<file path="src/rtl/tl_rx_tlp_deframer.sv">
`default_nettype none
// ============================================================================
// Module   : tl_rx_tlp_deframer
// Purpose  : Receive-side TLP deframer. Takes DW-serial TLP beats from the
//            DLL, collects and decodes the 3/4-DW header, classifies the TLP
//            as Posted / Non-Posted / Completion, presents the header and then
//            the payload to the RX router (valid/ready), returns consumed flow
//            control credits to the DLL and drops malformed TLPs.
// Ports    : clk, arst             - clock, synchronous active-high reset
//            dll_tlp_*             - beat stream from the DLL (valid/ready,
//                                    sop/eop framing, one DW per beat)
//            hdr_valid/ready, hdr, hdr_type
//                                  - decoded header to the router
//            data_valid/ready, data, data_last, data_abort
//                                  - payload DWs to the router
//            fc_rel_*              - one-cycle credit release pulse
//            rx_malformed          - one-cycle pulse per malformed TLP
//            rx_ecrc               - trailing digest DW (TLP_DIGEST_EN only)
// Config   : TLP_DIGEST_EN - when defined, TLPs with TD=1 carry one trailing
//            digest DW that is consumed and latched on rx_ecrc; when
//            undefined, TD=1 marks the TLP malformed.
// Revision : 1.0 - initial release
// ============================================================================
module tl_rx_tlp_deframer #(
    parameter int DW             = 32,
    parameter int MAX_PAYLOAD_DW = 256,
    parameter int FC_HDR_WIDTH   = 8,
    parameter int FC_DATA_WIDTH  = 12
) (
    input  logic                     clk,
    input  logic                     arst,
    input  logic                     dll_tlp_valid,
    output logic                     dll_tlp_ready,
    input  logic                     dll_tlp_sop,
    input  logic                     dll_tlp_eop,
    input  logic [DW-1:0]            dll_tlp_data,
    output logic                     hdr_valid,
    input  logic                     hdr_ready,
    output logic [4*DW-1:0]          hdr,
    output logic [1:0]               hdr_type,
    output logic                     data_valid,
    input  logic                     data_ready,
    output logic [DW-1:0]            data,
    output logic                     data_last,
    output logic                     data_abort,
    output logic                     fc_rel_valid,
    output logic [1:0]               fc_rel_type,
    output logic [FC_HDR_WIDTH-1:0]  fc_rel_hdr,
    output logic [FC_DATA_WIDTH-1:0] fc_rel_data,
`ifdef TLP_DIGEST_EN
    output logic [DW-1:0]            rx_ecrc,
`endif
    output logic                     rx_malformed
);

    // Flow-control class encoding
    localparam logic [1:0] c_fc_p   = 2'd0;
    localparam logic [1:0] c_fc_np  = 2'd1;
    localparam logic [1:0] c_fc_cpl = 2'd2;

    // State encoding
    localparam logic [2:0] c_st_idle   = 3'd0;
    localparam logic [2:0] c_st_hdr    = 3'd1;
    localparam logic [2:0] c_st_hout   = 3'd2;
    localparam logic [2:0] c_st_data   = 3'd3;
    localparam logic [2:0] c_st_drop   = 3'd4;
    localparam logic [2:0] c_st_digest = 3'd5;

    // ------------------------------------------------------------------
    // Registers
    // ------------------------------------------------------------------
    logic [2:0]               r_state;
    logic [1:0]               r_hdr_idx;      // index of next header DW
    logic [4*DW-1:0]          r_hdr;
    logic                     r_hdr_valid;
    logic [1:0]               r_hdr_type;
    logic [1:0]               r_fc_type;
    logic [10:0]              r_len_dw;
    logic                     r_has_data;
    logic                     r_digest;
    logic [10:0]              r_cnt;          // payload DWs still expected
    logic                     r_rel_pending;  // credits owed once DROP ends
    logic                     r_malformed;
    logic                     r_fc_rel_valid;
    logic [1:0]               r_fc_rel_type;
    logic [FC_HDR_WIDTH-1:0]  r_fc_rel_hdr;
    logic [FC_DATA_WIDTH-1:0] r_fc_rel_data;

    // ------------------------------------------------------------------
    // Header decode (DW0 is always held in r_hdr[31:0] once captured)
    // ------------------------------------------------------------------
    logic [2:0]  w_fmt;
    logic [4:0]  w_type;
    logic [10:0] w_len_dw;
    logic        w_has_data;
    logic        w_td;
    logic        w_digest;
    logic        w_td_bad;
    logic        w_type_ok;
    logic [1:0]  w_fc_type;
    logic        w_too_long;
    logic        w_last_hdr;
    logic        w_eop_exp;
    logic        w_hdr_err;

    assign w_fmt      = r_hdr[31:29];
    assign w_type     = r_hdr[28:24];
    assign w_len_dw   = (r_hdr[9:0] == 10'd0) ? 11'd1024 : {1'b0, r_hdr[9:0]};
    assign w_has_data = w_fmt[1];
    assign w_td       = r_hdr[15];

`ifdef TLP_DIGEST_EN
    assign w_digest = w_td;
    assign w_td_bad = 1'b0;
`else
    assign w_digest = 1'b0;
    assign w_td_bad = w_td;
`endif

    always_comb begin
        w_type_ok = 1'b1;
        w_fc_type = c_fc_p;
        casez (w_type)
            5'b0000?: w_fc_type = w_has_data ? c_fc_p : c_fc_np; // MWr / MRd, MRdLk
            5'b00010: w_fc_type = c_fc_np;                       // IO
            5'b0010?: w_fc_type = c_fc_np;                       // Cfg0/1
            5'b10???: w_fc_type = c_fc_p;                        // Msg
            5'b01010: w_fc_type = c_fc_cpl;                      // Cpl / CplD
            default:  w_type_ok = 1'b0;
        endcase
    end

    // Length is a payload size only for data-carrying TLPs; for reads it is
    // the request size and is not bounded by the receive payload limit.
    assign w_too_long = w_has_data && (w_len_dw > 11'(MAX_PAYLOAD_DW));
    assign w_last_hdr = (r_hdr_idx == (w_fmt[0] ? 2'd3 : 2'd2));
    // The last header DW ends the TLP only when nothing follows it.
    assign w_eop_exp  = !w_has_data && !w_digest;
    assign w_hdr_err  = !w_type_ok || w_too_long || w_td_bad ||
                        (dll_tlp_eop != (w_last_hdr && w_eop_exp));

    // ------------------------------------------------------------------
    // Handshake and payload pass-through
    // ------------------------------------------------------------------
    logic w_ready;
    logic w_in_data;
    logic w_beat;
    logic w_cnt_one;

    always_comb begin
        w_ready = 1'b0;
        case (r_state)
            c_st_idle, c_st_hdr, c_st_drop, c_st_digest: w_ready = 1'b1;
            c_st_data: w_ready = data_ready;
            default:   w_ready = 1'b0;
        endcase
        if (arst) begin
            w_ready = 1'b0;
        end
    end

    assign w_in_data     = (r_state == c_st_data) && !arst;
    assign w_beat        = dll_tlp_valid && w_ready;
    assign w_cnt_one     = (r_cnt == 11'd1);

    assign dll_tlp_ready = w_ready;
    assign data_valid    = w_in_data && dll_tlp_valid;
    assign data          = w_in_data ? dll_tlp_data : '0;
    assign data_last     = data_valid && (w_cnt_one || dll_tlp_eop);
    // With a digest pending, eop on the final payload DW means the digest is
    // missing, so that payload is also flagged as truncated.
    assign data_abort    = data_valid && dll_tlp_eop && (!w_cnt_one || r_digest);

    // ------------------------------------------------------------------
    // Credit release: fires once per presented TLP, on its final beat
    // (or on header acceptance when the header was the whole TLP).
    // ------------------------------------------------------------------
    logic                     w_release;
    logic [11:0]              w_len_p3;
    logic [11:0]              w_credits;

    assign w_release = (w_beat && dll_tlp_eop &&
                        ((r_state == c_st_data) || (r_state == c_st_digest) ||
                         ((r_state == c_st_drop) && r_rel_pending))) ||
                       ((r_state == c_st_hout) && hdr_ready && !r_has_data && !r_digest);
    assign w_len_p3  = {1'b0, r_len_dw} + 12'd3;
    assign w_credits = r_has_data ? (w_len_p3 >> 2) : 12'd0;

    always_ff @(posedge clk) begin
        if (arst) begin
            r_fc_rel_valid <= 1'b0;
            r_fc_rel_type  <= '0;
            r_fc_rel_hdr   <= '0;
            r_fc_rel_data  <= '0;
        end else begin
            r_fc_rel_valid <= w_release;
            r_fc_rel_type  <= w_release ? r_fc_type : 2'd0;
            r_fc_rel_hdr   <= w_release ? FC_HDR_WIDTH'(1) : '0;
            r_fc_rel_data  <= w_release ? FC_DATA_WIDTH'(w_credits) : '0;
        end
    end

    // ------------------------------------------------------------------
    // Main FSM
    // ------------------------------------------------------------------
    always_ff @(posedge clk) begin
        if (arst) begin
            r_state       <= c_st_idle;
            r_hdr_idx     <= 2'd0;
            r_hdr         <= '0;
            r_hdr_valid   <= 1'b0;
            r_hdr_type    <= 2'd0;
            r_fc_type     <= 2'd0;
            r_len_dw      <= 11'd0;
            r_has_data    <= 1'b0;
            r_digest      <= 1'b0;
            r_cnt         <= 11'd0;
            r_rel_pending <= 1'b0;
            r_malformed   <= 1'b0;
        end else begin
            r_malformed <= 1'b0;
            case (r_state)
                c_st_idle: begin
                    if (w_beat && dll_tlp_sop) begin
                        r_hdr     <= {{(3*DW){1'b0}}, dll_tlp_data};
                        r_hdr_idx <= 2'd1;
                        if (dll_tlp_eop) begin
                            r_malformed <= 1'b1;   // single-DW TLP
                        end else begin
                            r_state <= c_st_hdr;
                        end
                    end
                end

                c_st_hdr: begin
                    if (w_beat) begin
                        r_hdr[DW*r_hdr_idx +: DW] <= dll_tlp_data;
                        if (w_hdr_err) begin
                            r_malformed <= 1'b1;
                            r_state     <= dll_tlp_eop ? c_st_idle : c_st_drop;
                        end else if (w_last_hdr) begin
                            r_state     <= c_st_hout;
                            r_hdr_valid <= 1'b1;
                            r_hdr_type  <= w_fc_type;
                            r_fc_type   <= w_fc_type;
                            r_len_dw    <= w_len_dw;
                            r_has_data  <= w_has_data;
                            r_digest    <= w_digest;
                        end else begin
                            r_hdr_idx <= r_hdr_idx + 2'd1;
                        end
                    end
                end

                c_st_hout: begin
                    if (hdr_ready) begin
                        r_hdr_valid <= 1'b0;
                        r_cnt       <= r_len_dw;
                        if (r_has_data) begin
                            r_state <= c_st_data;
                        end else if (r_digest) begin
                            r_state <= c_st_digest;
                        end else begin
                            r_state <= c_st_idle;
                        end
                    end
                end

                c_st_data: begin
                    if (w_beat) begin
                        if (dll_tlp_eop) begin
                            r_state <= c_st_idle;
                            if (!w_cnt_one || r_digest) begin
                                r_malformed <= 1'b1;
                            end
                        end else if (w_cnt_one) begin
                            if (r_digest) begin
                                r_state <= c_st_digest;
                            end else begin
                                // Payload longer than Length: drop the rest,
                                // credits go out when the TLP finally ends.
                                r_malformed   <= 1'b1;
                                r_rel_pending <= 1'b1;
                                r_state       <= c_st_drop;
                            end
                        end else begin
                            r_cnt <= r_cnt - 11'd1;
                        end
                    end
                end

`ifdef TLP_DIGEST_EN
                c_st_digest: begin
                    if (w_beat) begin
                        if (dll_tlp_eop) begin
                            r_state <= c_st_idle;
                        end else begin
                            r_malformed   <= 1'b1;
                            r_rel_pending <= 1'b1;
                            r_state       <= c_st_drop;
                        end
                    end
                end
`endif

                c_st_drop: begin
                    if (w_beat && dll_tlp_eop) begin
                        r_state       <= c_st_idle;
                        r_rel_pending <= 1'b0;
                    end
                end

                default: r_state <= c_st_idle;
            endcase
        end
    end

`ifdef TLP_DIGEST_EN
    logic [DW-1:0] r_ecrc;

    always_ff @(posedge clk) begin
        if (arst) begin
            r_ecrc <= '0;
        end else if (w_beat && (r_state == c_st_digest)) begin
            r_ecrc <= dll_tlp_data;
        end
    end

    assign rx_ecrc = r_ecrc;
`endif

    assign hdr_valid    = r_hdr_valid;
    assign hdr          = r_hdr;
    assign hdr_type     = r_hdr_type;
    assign fc_rel_valid = r_fc_rel_valid;
    assign fc_rel_type  = r_fc_rel_type;
    assign fc_rel_hdr   = r_fc_rel_hdr;
    assign fc_rel_data  = r_fc_rel_data;
    assign rx_malformed = r_malformed;

endmodule
`default_nettype wire

</file>
<file path="config.mk">
export PLATFORM = ihp-sg13g2
export DESIGN_NAME = tl_rx_tlp_deframer
export DESIGN_NICKNAME = d
export VERILOG_FILES = /design/src/rtl/tl_rx_tlp_deframer.sv
export SDC_FILE = /design/constraint.sdc
export NUM_CORES = 1
export LEC_CHECK = 0
export ABC_AREA = 1
export BUFFER_PORTS_ARGS = -buffer_cell sg13g2_buf_2
export CAP_MARGIN = 20
export CELL_PAD_IN_SITES_DETAIL_PLACEMENT = 0
export CELL_PAD_IN_SITES_GLOBAL_PLACEMENT = 1
export CORE_ASPECT_RATIO = 0.6
export CORE_MARGIN = 25
export CORE_UTILIZATION = 40
export CTS_CLUSTER_DIAMETER = 60
export DETAILED_ROUTE_END_ITERATION = 12
export HOLD_SLACK_MARGIN = 0.05
export PLACE_DENSITY_LB_ADDON = 0.08
export SETUP_SLACK_MARGIN = 0.1
export SYNTH_ARGS = -nofsm -noshare
export SYNTH_HDL_FRONTEND = slang
export SYNTH_SLANG_ARGS = --single-unit
</file>
<file path="constraint.sdc">
create_clock -name clk -period 4.35 [get_ports clk]
set_input_delay 0.2175 -clock clk [delete_from_list [all_inputs] [get_ports clk]]
set_output_delay 0.2175 -clock clk [all_outputs]
set_load 0.02 [all_outputs]
</file>
After elaboration in Yosys (flattened, before gate mapping). Index checks and enable logic that the tools add are counted.

Bits in registers: 184. Input port bits: 39. Output and inout bits: 191. Logic and storage cells: 151.

$add $sub $neg: 4. Magnitude comparators: 1. Equal/unequal tests: 26. Shift operators: 2. Muxes and demuxes: 55. Bitwise logic cells: 3. Reduce and logical (&&, ||, !) cells: 45.

Operator list (number): 128-bit 2-to-1 mux (2); 128-bit one-hot mux with 2 select lines (1); 128-bit bitwise mux (1); 32-bit by 34-bit variable shift with 128-bit output, first input constant (1); 32-bit by 34-bit indexed part select with 128-bit output (1); 11-bit 2-to-1 mux (5); 7-bit negation with 34-bit output (1); 3-bit 2-to-1 mux (11); 32-bit 2-to-1 mux (1); 2-bit inequality test, second input constant (11); 11-bit one-hot mux with 2 select lines (1); 1-bit 2-to-1 mux (21); 5-bit AND reduction (4); 3-bit one-hot mux with 5 select lines (1); 1-bit logical AND (14); 11-bit by 2-bit adder with 12-bit output, second input constant (1); 11-bit by 1-bit equality test with 1-bit output, second input constant (1); 11-bit by 9-bit greater-than comparator with 1-bit output, second input constant (1); 11-bit by 1-bit subtractor with 11-bit output, second input constant (1); 10-bit zero test (1); 2-bit 2-to-1 mux (5); 8-bit AND reduction (1); 2-bit nonzero test (4); 1-bit logical OR (7); 26 further kinds (38).

Logic depth before layout (Yosys ltp). Gate-level depths: netlist (run 1).

Depth in word-level cells: 10. Gate-level depth with buffers: 18. Depth with buffers taken out: 13.

Worst setup path after synthesis (run 1). OpenSTA, ideal clock, no wires.

Kind: register -> register. From: register r_state[2]. To: register r_hdr[124] (netlist: hdr[124]). Library setup time: 0.128 ns. Arrival: 1.236 ns. Required time: 4.222 ns. Slack: 2.986 ns. Cell stages (with the launch flop): 19. Period minus slack after synthesis: 1.364 ns. Cells stage by stage: dfrbpq_1 > buf_8 > inv_4 > nand3_1 > nand2_1 > nand3_1 > buf_4 > nor2b_2 > inv_2 > nand2_2 > nand2_2 > nor2_2 > buf_8 > nand2_2 > buf_8 > inv_16 > buf_16 > nor2_1 > nor3_2.

Longest elaborated chain between the ends: 8.

Ends and longest elaborated chain: start, declared (line 72) `logic [2:0] r_state;`; start signal, assigned (line 208) `r_state <= c_st_idle;`; start signal, assigned (line 230) `r_state <= c_st_hdr;`; start signal, assigned (line 240) `r_state <= dll_tlp_eop ? c_st_idle : c_st_drop;`; 3-bit equality test, or another cell as far along (line 152) `case (r_state)`; 4-bit OR reduction (line 152); 1-bit one-hot mux with 2 select lines (line 152); 1-bit 2-to-1 mux (line 157) `if (arst) begin`; 1-bit logical AND (line 163) `assign w_beat = dll_tlp_valid && w_ready;`; 1-bit logical AND (line 224) `if (w_beat && dll_tlp_sop) begin`; 2-bit inequality test (no source line); 3-bit AND reduction (no source line); end signal, assigned (line 225) `r_hdr <= {{(3*DW){1'b0}}, dll_tlp_data};`; end signal, assigned by index (line 237) `r_hdr[DW*r_hdr_idx +: DW] <= dll_tlp_data;`; end, declared (line 74) `logic [4*DW-1:0] r_hdr;`.

Parallel ways exist; a longest one is shown, timed or not. A chain may end at the register's enable or synchronous reset.

Final worst setup path (run 1).
From: register r_state[2]. To: register r_hdr[99] (netlist: hdr[99]).

Same word-level chain as after synthesis.

==> results of run 1 <==
[final timing paths]
path                                               from                endpoint  cells after the start
worst min register to register   hdr_valid$_SDFFE_PP0P_  hdr_valid$_SDFFE_PP0P_                      2
worst max-delay path            r_state[2]$_SDFFE_PP0P_    hdr[99]$_SDFFE_PP0P_                     16
worst max register to register  r_state[2]$_SDFFE_PP0P_    hdr[99]$_SDFFE_PP0P_                     16
worst min-delay path                   dll_tlp_data[19]    hdr[19]$_SDFFE_PP0P_                      3
[cell families (layout without fill, tap and decap cells)]
| group | Yosys count | count (layout) | synth area share |
|---|---|---|---|
| compound gates | 204 | 204 | 0.109 |
| xor+xnor | 4 | 4 | 0.00341 |
| buf+inv | 197 | 482 | 0.106 |
| flops | 174 | 174 | 0.500 |
| other cells | 2 | 183 | 0.000851 |
| simple gates | 536 | 536 | 0.281 |
[cells in the final DEF, fill, tap and decap left out]
| master | Yosys | final |
|---|---|---|
| sg13g2_nand2_1 | 155 | 155 |
| sg13g2_nand4_1 | 3 | 3 |
| sg13g2_dlygate4sd3_1 | 0 | 1 |
| sg13g2_nor2_2 | 57 | 57 |
| sg13g2_dfrbpq_1 | 174 | 174 |
| sg13g2_nor3_2 | 31 | 31 |
| sg13g2_tiehi | 1 | 174 |
| sg13g2_inv_16 | 1 | 1 |
| sg13g2_nand2b_1 | 5 | 5 |
| sg13g2_and2_1 | 3 | 3 |
| sg13g2_o21ai_1 | 64 | 64 |
| sg13g2_inv_1 | 83 | 97 |
| sg13g2_a21oi_1 | 136 | 136 |
| sg13g2_nor3_1 | 118 | 118 |
| sg13g2_inv_4 | 1 | 1 |
| sg13g2_tielo | 1 | 9 |
| sg13g2_buf_2 | 14 | 220 |
| sg13g2_nor2_1 | 86 | 86 |
| sg13g2_nor2b_2 | 1 | 1 |
| sg13g2_buf_8 | 18 | 33 |
| sg13g2_a22oi_1 | 2 | 2 |
| sg13g2_a21o_1 | 1 | 1 |
| sg13g2_nand3b_1 | 2 | 2 |
| sg13g2_nand2_2 | 7 | 7 |
| sg13g2_buf_16 | 3 | 16 |
| sg13g2_nor2b_1 | 15 | 15 |
| sg13g2_xnor2_1 | 3 | 3 |
| sg13g2_inv_8 | 1 | 1 |
| sg13g2_xor2_1 | 1 | 1 |
| sg13g2_inv_2 | 3 | 3 |
| sg13g2_a221oi_1 | 1 | 1 |
| sg13g2_nand3_1 | 52 | 52 |
| sg13g2_buf_1 | 66 | 109 |
| sg13g2_nor4_1 | 1 | 1 |
[per-stage QoR]
| stage | cells | hold slack [ns] | area [um^2] |
|---|---|---|---|
| after floorplan | 1298 | 0.270 | 18400 |
| after CTS | 1583 | 0.0754 | 21500 |
| after global placement | 1519 | 0.287 | 19900 |
| after detailed placement | 1519 | 0.291 | 19900 |
| final | 1583 | 0.117 | 21500 |
| after global routing | 1583 | 0.0830 | 21500 |
[cell type report]
cell class | count | area, um^2
fillers | 2483 | 19700
flip-flops and latches | 174 | 8520
multi-input cells | 744 | 6710
repair buffers | 330 | 2800
clock buffers | 49 | 1500
tie cells | 183 | 1330
inverters | 89 | 537
clock inverters | 14 | 76.2
[registers in the layout, indices dropped and copies added (netlist names), 2 cells and up]
register	cells
hdr	128
r_cnt	11
r_len_dw	11
fc_rel_data	10
r_state	3
fc_rel_type	2
r_fc_type	2
r_hdr_idx	2
[per-layer routing]
layer   vias up  wire (um)  GRT usage
Metal4        2        275          0
Metal2     3694      22700      0.195
Metal1     4530          -          -
Metal3       53      21400      0.156
Metal5        -         18          0
[repair_timing]
item,in CTS,in global routing
endpoints found under the setup margin,0,0
endpoints found under the hold margin,1,0
hold buffers,1,0
setup buffers,0,0
[critical path, cell delays in order, from the launching register on]
cell and delay (ns):
sg13g2_dfrbpq_1 0.24, sg13g2_inv_4 0.04, sg13g2_nand3_1 0.09, sg13g2_nand2_1 0.05, sg13g2_nand3_1 0.30, sg13g2_nand2_2 0.10, sg13g2_nand2_1 0.07, sg13g2_nand2_2 0.04
sg13g2_nand2_2 0.08, sg13g2_nor2_2 0.19, sg13g2_nand2_2 0.21, sg13g2_buf_1 0.31, sg13g2_inv_16 0.05, sg13g2_buf_1 0.21, sg13g2_buf_1 0.29, sg13g2_nor2_1 0.09
sg13g2_nor3_2 0.07
[power by group through the flow]
stage / sequential [mW] / clock (mW) / combinational, mW
after floorplan: 2.96 / 0 / 1.74
after CTS: 2.87 / 1.66 / 2.25
after detailed placement: 2.89 / 0 / 2.24
final: 2.86 / 1.63 / 2.23
after global routing: 2.90 / 1.73 / 2.49
after global placement: 2.89 / 0 / 2.22
==> summary by stage, run 1 <==
Clock tree
Clock tree synthesis inserted a total of 49 buffers. The TritonCTS clock tree is built. The TritonCTS sink count is 174. The clock root buffer is sg13g2_buf_8. The maximum clock path buffer count is 3.

The clock transition at the register clock pins on the worst setup and hold paths after CTS is 0.03 ns. Post-CTS repair changed the size of 0 cells. The maximum level of the CTS H-tree is 5. The latest clock arrival within the worst-skew pair is 0.37 ns.

Power and ir drop
The worst-case vdd ir drop is 5.19 mV. The power density over the cells is 313 nW/um^2. Of the total power, combinational logic draws 0.331. The static leakage is 1320 nW.

In this run the power spent charging and discharging nets is 2.25 mW. Internal power comes to 4.47 mW. The share of total power in the clock network is 0.243. The share of total power dissipated in sequential elements is 0.426. The design draws 6.73 mW. The proportion of total power due to net switching is 0.335.

Synthesis
A synthesized cell averages 15.3 um^2. After synthesis the netlist holds a flip-flop and latch count of 174. The number of library cell types mapped by synthesis is 34. The gate count after technology mapping is 1117. In the synthesized netlist the dominant register cell turns out to be sg13g2_dfrbpq_1. The cell accounting for the most synthesized area is sg13g2_dfrbpq_1. Of the post-synthesis cell area, the dominant cell type holds 0.500. After synthesis, the cell types taking the most area are sg13g2_dfrbpq_1 50%, sg13g2_a21oi_1 7.2%, sg13g2_nand2_1 6.6%.

For this run, the number of Yosys warnings is 1. The most frequent cell after synthesis is sg13g2_dfrbpq_1. The post-synthesis sequential area ratio is 0.500.

The combined area of all synthesized cells is 17000 um^2. The commonest cells after synthesis are 174 x sg13g2_dfrbpq_1, 155 x sg13g2_nand2_1, 136 x sg13g2_a21oi_1.

Critical path
The biggest fanout along the worst timing path is 8. The worst register-to-register path has a setup slack of 1.79 ns. STA classifies the critical path startpoint as a flip-flop.

At the worst endpoint, the required time is 4.60 ns. The kind of critical path is flip-flop to flip-flop. The worst setup path is captured at a flip-flop. Data arrives at the worst endpoint at 2.80 ns.

Run
The total of max-cap violations is 0.

Global route
The maximum number of pins on one net before global-route repair is 17. The first-pass GRT wire length is 65900 um. The residual overflow from global routing is 0. The number of antenna violations at the first check in global routing is 0. The total track usage is 0.0868. The via count of the first global-routing pass is 8952.

Timing
After layout, the minimum clock period comes to 2.56 ns. On the final layout, the worst clock skew is 0.00677 ns. Setup repair after global routing left no endpoint under its margin. In this run the tightest slew margin relative to its limit is 0.828. The pin slew with the least headroom to its limit is 0.431 ns.

The max-fanout violation count is 1. In the post-route analysis, the smallest setup slack over all paths is 1.79 ns. In the finished design, the share of the clock period the worst path needs comes to 0.588. The setup violation total in the final timing report is 0. The setup TNS is 0 ns. The final-report max-slew violation count is 0.

Based on the critical path, the design can be clocked at up to 391 MHz. The number of failing hold endpoints at the final stage was 0.

Placed design
The number of port buffers is 220. The routability congestion estimate from global placement is 0.517. The wire-length estimate of the detail-placed layout is 36600 um. At the placement stage, the worst setup path has a slack of 1.81 ns.

Routing
Dividing the detail-routed wire length by the instance count gives 28.0 um. The remaining antenna violation count is 0. The number of iterations in the first detailed-routing pass is 4. The number of vias in the routed layout is 8279. The post-detailed-routing wire length is 44400 um. The remaining routing DRC violations is 0. Dividing the detail-routed via count by the number of cells gives 5.23.

For this block, the initial DRC count from the detailed router was 430.

Layout
At the end of the flow, the number of nets in the layout was 1610. Of the cells placed in the final design, the portion with a size suffix greater than 1 is 0.234. The core occupancy in the finished layout is 0.521. The synthesis-to-finish area growth is 26.0%. The number of diodes added for antenna fixing is 0.

Die
The die area is 66400 um^2. The region available for standard cell placement spans 41200 um^2. 230 I/O pins were placed.

The die height is 210 um. The horizontal extent of the die is 317 um. The cell row count is 41.

For this configuration, the core starts out at a cell density of 0.414. During tapcell insertion the tool placed 0 well taps.

Run status
The checks that failed: max-fanout violations. The run finished, with violations left.

Worst hold path
The class of the tightest hold or removal check is primary input to flip-flop.
Note: power is estimated with default switching activity, not from simulation.
==> inputs of run 2 (changes only) <==
- clock period: 4.35 -> 2.6 ns (I/O delays scaled with it)
==> run 2 against run 1 <==
The flow still finishes with violations (max-fanout violations). Largest cell class unchanged. Clock-buffer cell count unchanged. Wire length grew 2.8%. Core utilization is 1.2 points higher. Setup slack lost 1.5 ns. Total power up 69%. Clock skew increased by 0.00094 ns. Via count up 4.0%. Non-clock buffer count up 32. Largest power group unchanged.
==> summary by stage, run 2 (synthesis results as in run 1) <==
Run status
The run finished, with violations left. The checks that failed: max-fanout violations.

Routing
In this run the remaining antenna-violating nets after routing total 0. Dividing the detail-routed wire length by the instance count gives 28.3 um. The first detailed-routing pass ran for 4 iterations. Summed over all layers, the routed wires come to 45600 um. Using the TritonRoute via totals, the vias-per-cell ratio works out to 5.33. Across all layers, the routed design uses 8614 vias. The remaining routing DRC violations is 0. The detailed router finished its first iteration with 410 violations.

Die
The initial utilization of the core area, before any placement, comes to 0.414. The flow inserted 0 tap cells. The cell row count is 41. The die is 210 um tall. The die area is 66400 um^2.

The area of the core region is 41200 um^2. The horizontal extent of the die is 317 um. The boundary pin count is 230.

Critical path
For the worst setup path, the data arrival time is 2.16 ns. Along the worst path, the maximum fanout reaches 8. The worst register-to-register path ends at hdr[120]$_SDFFE_PP0P_. The logic depth of the worst register-to-register path is 13. The category of the worst setup path capture point is an output port. The startpoint type of the worst setup path is a flip-flop. The reg-to-reg startpoint is r_state[0]$_SDFFE_PP0P_. The register-to-register setup slack is 0.46 ns. The critical path is of the flip-flop to output port type. Data on the critical path is required at its endpoint by 2.47 ns.

Power and ir drop
The static leakage is 1300 nW. The worst-case IR drop observed on VDD is 6.09 mV. In this run the power density over the cells is 516 nW/um^2.

Clock tree
Buffers inserted during clock tree synthesis total 49. The maximum level of the CTS H-tree is 5. The count of instances resized after the clock tree is built is 0. The clock transition at the register clock pins on the worst setup and hold paths after CTS is 0.03 ns. The longest clock path from root to sink contains 3 buffers. The clock root buffer is sg13g2_buf_8. The clock drives 174 sinks. The clock reaches the later pin of the worst-skew pair after 0.38 ns. The TritonCTS clock tree is built.

Global route
After global routing the overflow that remains totals 0. The number of antenna violations at the first check in global routing is 0. The via count of the first global-routing pass came to 9295. Entering global routing, the biggest net connects 17 pins. The first global-routing pass estimated 67800 um of wire.

The total track usage is 0.0893.

Worst hold path
For hold timing, the worst endpoint is hdr[1]$_SDFFE_PP0P_. The worst hold path depth is 3. The class of the tightest hold or removal check is primary input to flip-flop. The startpoint identified for the worst hold timing path is dll_tlp_data[1].

Timing
Setup slack on the critical path of the routed design comes to 0.314 ns. Headroom to the max-slew limit came out at 0.791. Timing would allow up to 437 MHz.

The pin slew with the least headroom to its limit is 0.524 ns. The number of failing hold endpoints at the final stage is 0. In the final timing run, aggregate negative setup slack is 0 ns. The final-report max-slew violation count was 0.

Final hold analysis gives a worst-case slack of 0.0761 ns. Of the available clock period, the critical path in the final layout requires 0.879. Setup violations remaining at the end of the flow were counted as 0. The max-fanout violation count is 1. Subtracting the final worst setup slack from the clock period gives 2.29 ns. The clock tree skew after final layout is 0.00771 ns.

Setup repair after global routing left no endpoint under its margin.

Placed design
At the end of routability-driven placement, the weighted congestion stood at 0.516. The number of port buffers is 220. Prior to clock tree synthesis, the placed netlist has a worst setup slack of 0.487 ns. After legalization and detailed placement, the total HPWL measured 36800 um.

The number of placed instances, taps included, is 1524.

Layout
The library cells used most frequently in the layout, excluding fill and tap cells, are 223 x sg13g2_buf_2, 174 x sg13g2_dfrbpq_1, 174 x sg13g2_tiehi. Summing all flip-flop and latch instances after layout gives 8520 um^2. The multi-input combinational cells in the finished layout cover a total of 6710 um^2. The layout has 2464 filler cells.

The register with the most flip-flops in the layout has 128 of them. The synthesis-to-finish area growth is 28.8%. The number of diodes added for antenna fixing is 0. The net count of the finished layout is 1642. The final cell count without fillers is 1615.

The core occupancy in the finished layout is 0.533. Leaving out fill and tap cells, the most frequent cell in the layout is sg13g2_buf_2. In the final layout, the share of cells above drive strength 1 is 0.232.

Run
Across the run, the number of max-cap violations was 0.
==> run 2: power breakdown <==
part / internal [mW] / switching (mW)
clock network: 1.84 / 0.905
logic: 1.20 / 2.60
registers: 4.48 / 0.314
total: 7.52 / 3.81
==> run 2: critical path, stage by stage, from the launching register on <==
cell and delay [ns]:
sg13g2_dfrbpq_1 0.25, sg13g2_inv_1 0.12, sg13g2_nor3_1 0.35, sg13g2_nand2_1 0.45, sg13g2_buf_1 0.24, sg13g2_buf_1 0.17, sg13g2_nor2_1 0.08, sg13g2_buf_2 0.11
==> run 2: layout make-up <==
class	count	share of cell area
Sequential cell	174	0.388
Tie cell	183	0.0605
Inverter	89	0.0245
Multi-Input combinational cell	744	0.305
Clock inverter	14	0.00347
Clock buffer	49	0.0685
Timing Repair Buffer	362	0.150
==> run 2: worst max-delay path by stage <==
stage | from | end | slack, ns | cells past startpoint
after global placement | r_state[0]$_SDFFE_PP0P_ | hdr[102]$_SDFFE_PP0P_ | 0.58 | 14
after floorplan | r_state[2]$_SDFFE_PP0P_ | hdr[124]$_SDFFE_PP0P_ | 1.24 | 18
final | r_state[0]$_SDFFE_PP0P_ | data[20] | 0.31 | 7
after detailed placement | r_state[0]$_SDFFE_PP0P_ | hdr[107]$_SDFFE_PP0P_ | 0.49 | 14
after CTS | r_state[0]$_SDFFE_PP0P_ | data[27] | 0.31 | 7
after global routing | r_state[0]$_SDFFE_PP0P_ | data[24] | 0.12 | 7
==> run 2: repair_timing <==
| item | 4_1_cts | 5_1_grt |
|---|---|---|
| setup buffers | 0 | 0 |
| hold buffers | 28 | 0 |
| setup endpoints to repair | 0 | 0 |
| endpoints found under the hold margin | 29 | 0 |
==> run 2: metrics by stage <==
stage	instance area [um^2]	power (mW)
global placement	19900	8.59
global route	22000	12.0
floorplan	18400	7.87
detailed placement	19900	8.62
CTS	22000	11.4
finish	22000	11.3
==> run 2: per-layer routing <==
layer | vias to the layer above | routed length [um] | global-route usage
Metal1 | 4585 | - | -
Metal2 | 3908 | 23100 | 0.198
Metal5 | - | 62 | 0
Metal4 | 10 | 426 | 0.000317
Metal3 | 111 | 22100 | 0.162
==> inputs of run 3 (changes only) <==
- ABC_AREA: 1 -> default
==> run 3 against run 2 <==
The run still ends with max-fanout violations unresolved. Synthesized cell count fell by 18%. Clock-buffer cell count unchanged. Setup slack improved by 0.24 ns. Clock skew shrank 0.00075 ns. Total power is 41% lower. Fmax grew 12%. Cell count fell by 13%. Critical path depth unchanged. Wire length decreased by 9.0%. Combinational power decreased by 93%. Largest cell class unchanged. Highest routed layer is now Metal4.
==> summary by stage, run 3 <==
Synthesis
After synthesis, the largest family of logic cells by area is simple AND/OR/NAND/NOR gates. Counting every instance in the synthesized netlist gives 915. For this run, the number of Yosys warnings is 1. Of the total synthesized cell area, the portion taken by XOR and XNOR cells is 0.0104. The compound-cell area share of the yosys netlist is 0.138. The biggest area contributor in the post-synthesis netlist is sg13g2_dfrbpq_1. The average cell area after synthesis is 16.8 um^2.

The commonest register cell after synthesis is sg13g2_dfrbpq_1. Measured against the total synthesized area, the mux share comes to 0.00710. By count the netlist is led by 174 x sg13g2_dfrbpq_1, 124 x sg13g2_nand2_1, 100 x sg13g2_nor2_1. After synthesis, the netlist uses 37 different library cells. The combined area of all synthesized cells is 15300 um^2. After synthesis, the cell types taking the most area are sg13g2_dfrbpq_1 56%, sg13g2_nand2_1 5.9%, sg13g2_a21oi_1 5.9%.

The most frequent cell after synthesis is sg13g2_dfrbpq_1. The count of state elements after synthesis is 174. The simple-gate share of the synthesized area is 0.217. Of the post-synthesis cell area, the dominant cell type holds 0.556. The post-synthesis sequential area ratio is 0.556.

Timing
The setup violation total in the final timing report is 0. The max-fanout violation count was 1. The final worst setup slack is 0.558 ns.

Setup repair after global routing left no endpoint under its margin. Summed over all failing endpoints, the final setup total negative slack is 0 ns. For this run, the top clock speed supported by timing is 490 MHz. The final-report max-slew violation count came to 0. The worst relative slew slack is 0.858.

For the pin with the worst max-slew slack, the measured transition is 0.356 ns. The number of failing hold endpoints at the final stage is 0. The worst path in the final design needs a cycle of 2.04 ns, including I/O delays and setup.

The share of the cycle needed by the critical path after routing is 0.785. On the final layout, the worst clock skew is 0.00697 ns.

Global route
Entering global routing, the biggest net connects 17 pins. The first global-routing pass estimated 61400 um of wire. Global routing finished with a remaining overflow of 0. The via count of the first global-routing pass is 8031.

The total track usage is 0.0878. The number of antenna violations at the first check in global routing is 0.

Layout
The number of antenna diodes in the final layout is 0. Once layout is done, the placed cells without fillers occupy 20400 um^2. The flip-flop count of the largest register, all copies and words added is 128. In the final layout, the share of cells above drive strength 1 is 0.206. The synthesis-to-finish area growth is 32.7%. Leaving out fill and tap cells, the most frequent cell in the layout is sg13g2_buf_2. In the layout the commonest cells are 222 x sg13g2_buf_2, 174 x sg13g2_dfrbpq_1, 174 x sg13g2_tiehi. For this run, the post-layout net count is 1424.

Critical path
The biggest fanout along the worst timing path is 8. The required time of the critical path is 2.47 ns. STA classifies the critical path startpoint as a flip-flop. The data arrival time of the worst path is 1.91 ns. The category of the worst setup path capture point is an output port.

The worst setup path is of the flip-flop to output port kind.

Run status
The flow ran to the end, but the final reports show violations. The checks that failed: max-fanout violations.

Power and ir drop
The analysis attributes to cell leakage a power of 1160 nW. The power density over the cells is 328 nW/um^2. The completed layout was analyzed and its total power is 6.68 mW. The worst-case vdd ir drop is 5.30 mV.

Run
Across the run, the number of max-cap violations was 0.

Routing
The first-iteration detailed-routing DRC count is 396. In the routed design, unresolved DRC markers number 0. The first detailed-routing pass took 4 iterations. Dividing the detail-routed wire length by the instance count gives 29.7 um. The final layout contains routed wiring with a total length of 41500 um. The detailed router placed 7582 vias in this run. The remaining antenna violation count is 0. The detail-routed via count per cell is 5.43.

Placed design
Detailed placement finished with a half-perimeter wire length of 32700 um. After detailed placement, the total cell area comes to 18300 um^2. The routability congestion estimate from global placement is 0.567. The number of port buffers is 220.

The setup slack at placement is 0.661 ns.

Die
The tap cell count is 0. The starting density of the core is 0.413. The horizontal extent of the die is 303 um.

Pin placement for this block handled 230 I/O pins. The area of the core region is 37100 um^2. The floorplan step defined a die boundary enclosing 61100 um^2.

In this run the vertical extent of the chip is 202 um. The cell row count is 39.

Clock tree
Clock-pin slew was measured on the worst setup and hold paths at 0.03 ns. The number of setup buffers added after CTS is 0. The clock root buffer is sg13g2_buf_8.

The H-tree generated during clock tree synthesis spans 5 levels. The number of buffers created by CTS is 49. TritonCTS built the clock tree. In this run the deepest clock path goes through 3 buffers. The clock drives 174 sinks. The latest clock arrival within the worst-skew pair is 0.38 ns.

Worst hold path
The min-delay analysis places its worst path in the category primary input to flip-flop.
## run 3: area by class of cell
class,instances,area (um^2)
clock buffer,49,1500
timing repair buffer,337,3140
fill,2088,16800
multi-input combinational,625,5700
clock inverter,14,76.2
inverter,15,85.3
sequential,174,8520
tie,183,1330
## run 3: per-stage QoR
step	util	instances	hold WS (ns)
2_1_floorplan	-	1096	0.236
3_3_place_gp	0.491	1302	0.282
3_5_place_dp	0.491	1302	0.281
4_1_cts	0.548	1397	0.0528
5_1_grt	0.548	1397	0.0626
6_report	0.548	1397	0.0713
## run 3: metal layers
layer	wire, um	track usage	vias to the layer above
Metal1	-	-	3989
Metal2	21400	0.205	3521
Metal3	19700	0.151	72
Metal4	458	0	0
Metal5	0	0	-
## run 3: path summary, 6_finish.rpt
kind	startpoint	end	slack (ns)	cells past startpoint
max reg2reg	r_state[0]$_SDFFE_PP0P_	hdr[102]$_SDFFE_PP0P_	0.62	9
max	r_state[2]$_SDFFE_PP0P_	data[19]	0.56	7
min reg2reg	r_fc_type[0]$_SDFFE_PP0P_	fc_rel_type[0]$_SDFF_PP0_	0.28	1
min	dll_tlp_eop	r_rel_pending$_SDFFE_PP0P_	0.07	3
## run 3: cells by family (layout without fill, tap and decap cells)
family                 after synthesis  after routing
XOR/XNOR                            11             11
multiplexers                         6              6
AND/OR/NAND/NOR                    396            396
AO/OA/AOI/OAI                      212            212
flip-flops                         174            174
buffers and inverters              114            415
other                                2            183
## run 3: repair_timing
action,in CTS,in global routing
hold buffers,32,0
gates resized for setup,0,1
endpoints found under the setup margin,0,1
endpoints found under the hold margin,128,0
## run 3: worst max-delay path, cell delays in order (launching register included)
cell             delay (ns)
sg13g2_dfrbpq_1        0.20
sg13g2_buf_1           0.14
sg13g2_nand3b_1        0.28
sg13g2_nor2_2          0.37
sg13g2_buf_1           0.16
sg13g2_buf_1           0.15
sg13g2_and2_1          0.13
sg13g2_buf_2           0.11
## run 3: power breakdown
| group | switching, mW | internal (mW) |
|---|---|---|
| Sequential | 0.0133 | 3.65 |
| Combinational | 0.177 | 0.0864 |
| Clock | 0.907 | 1.84 |
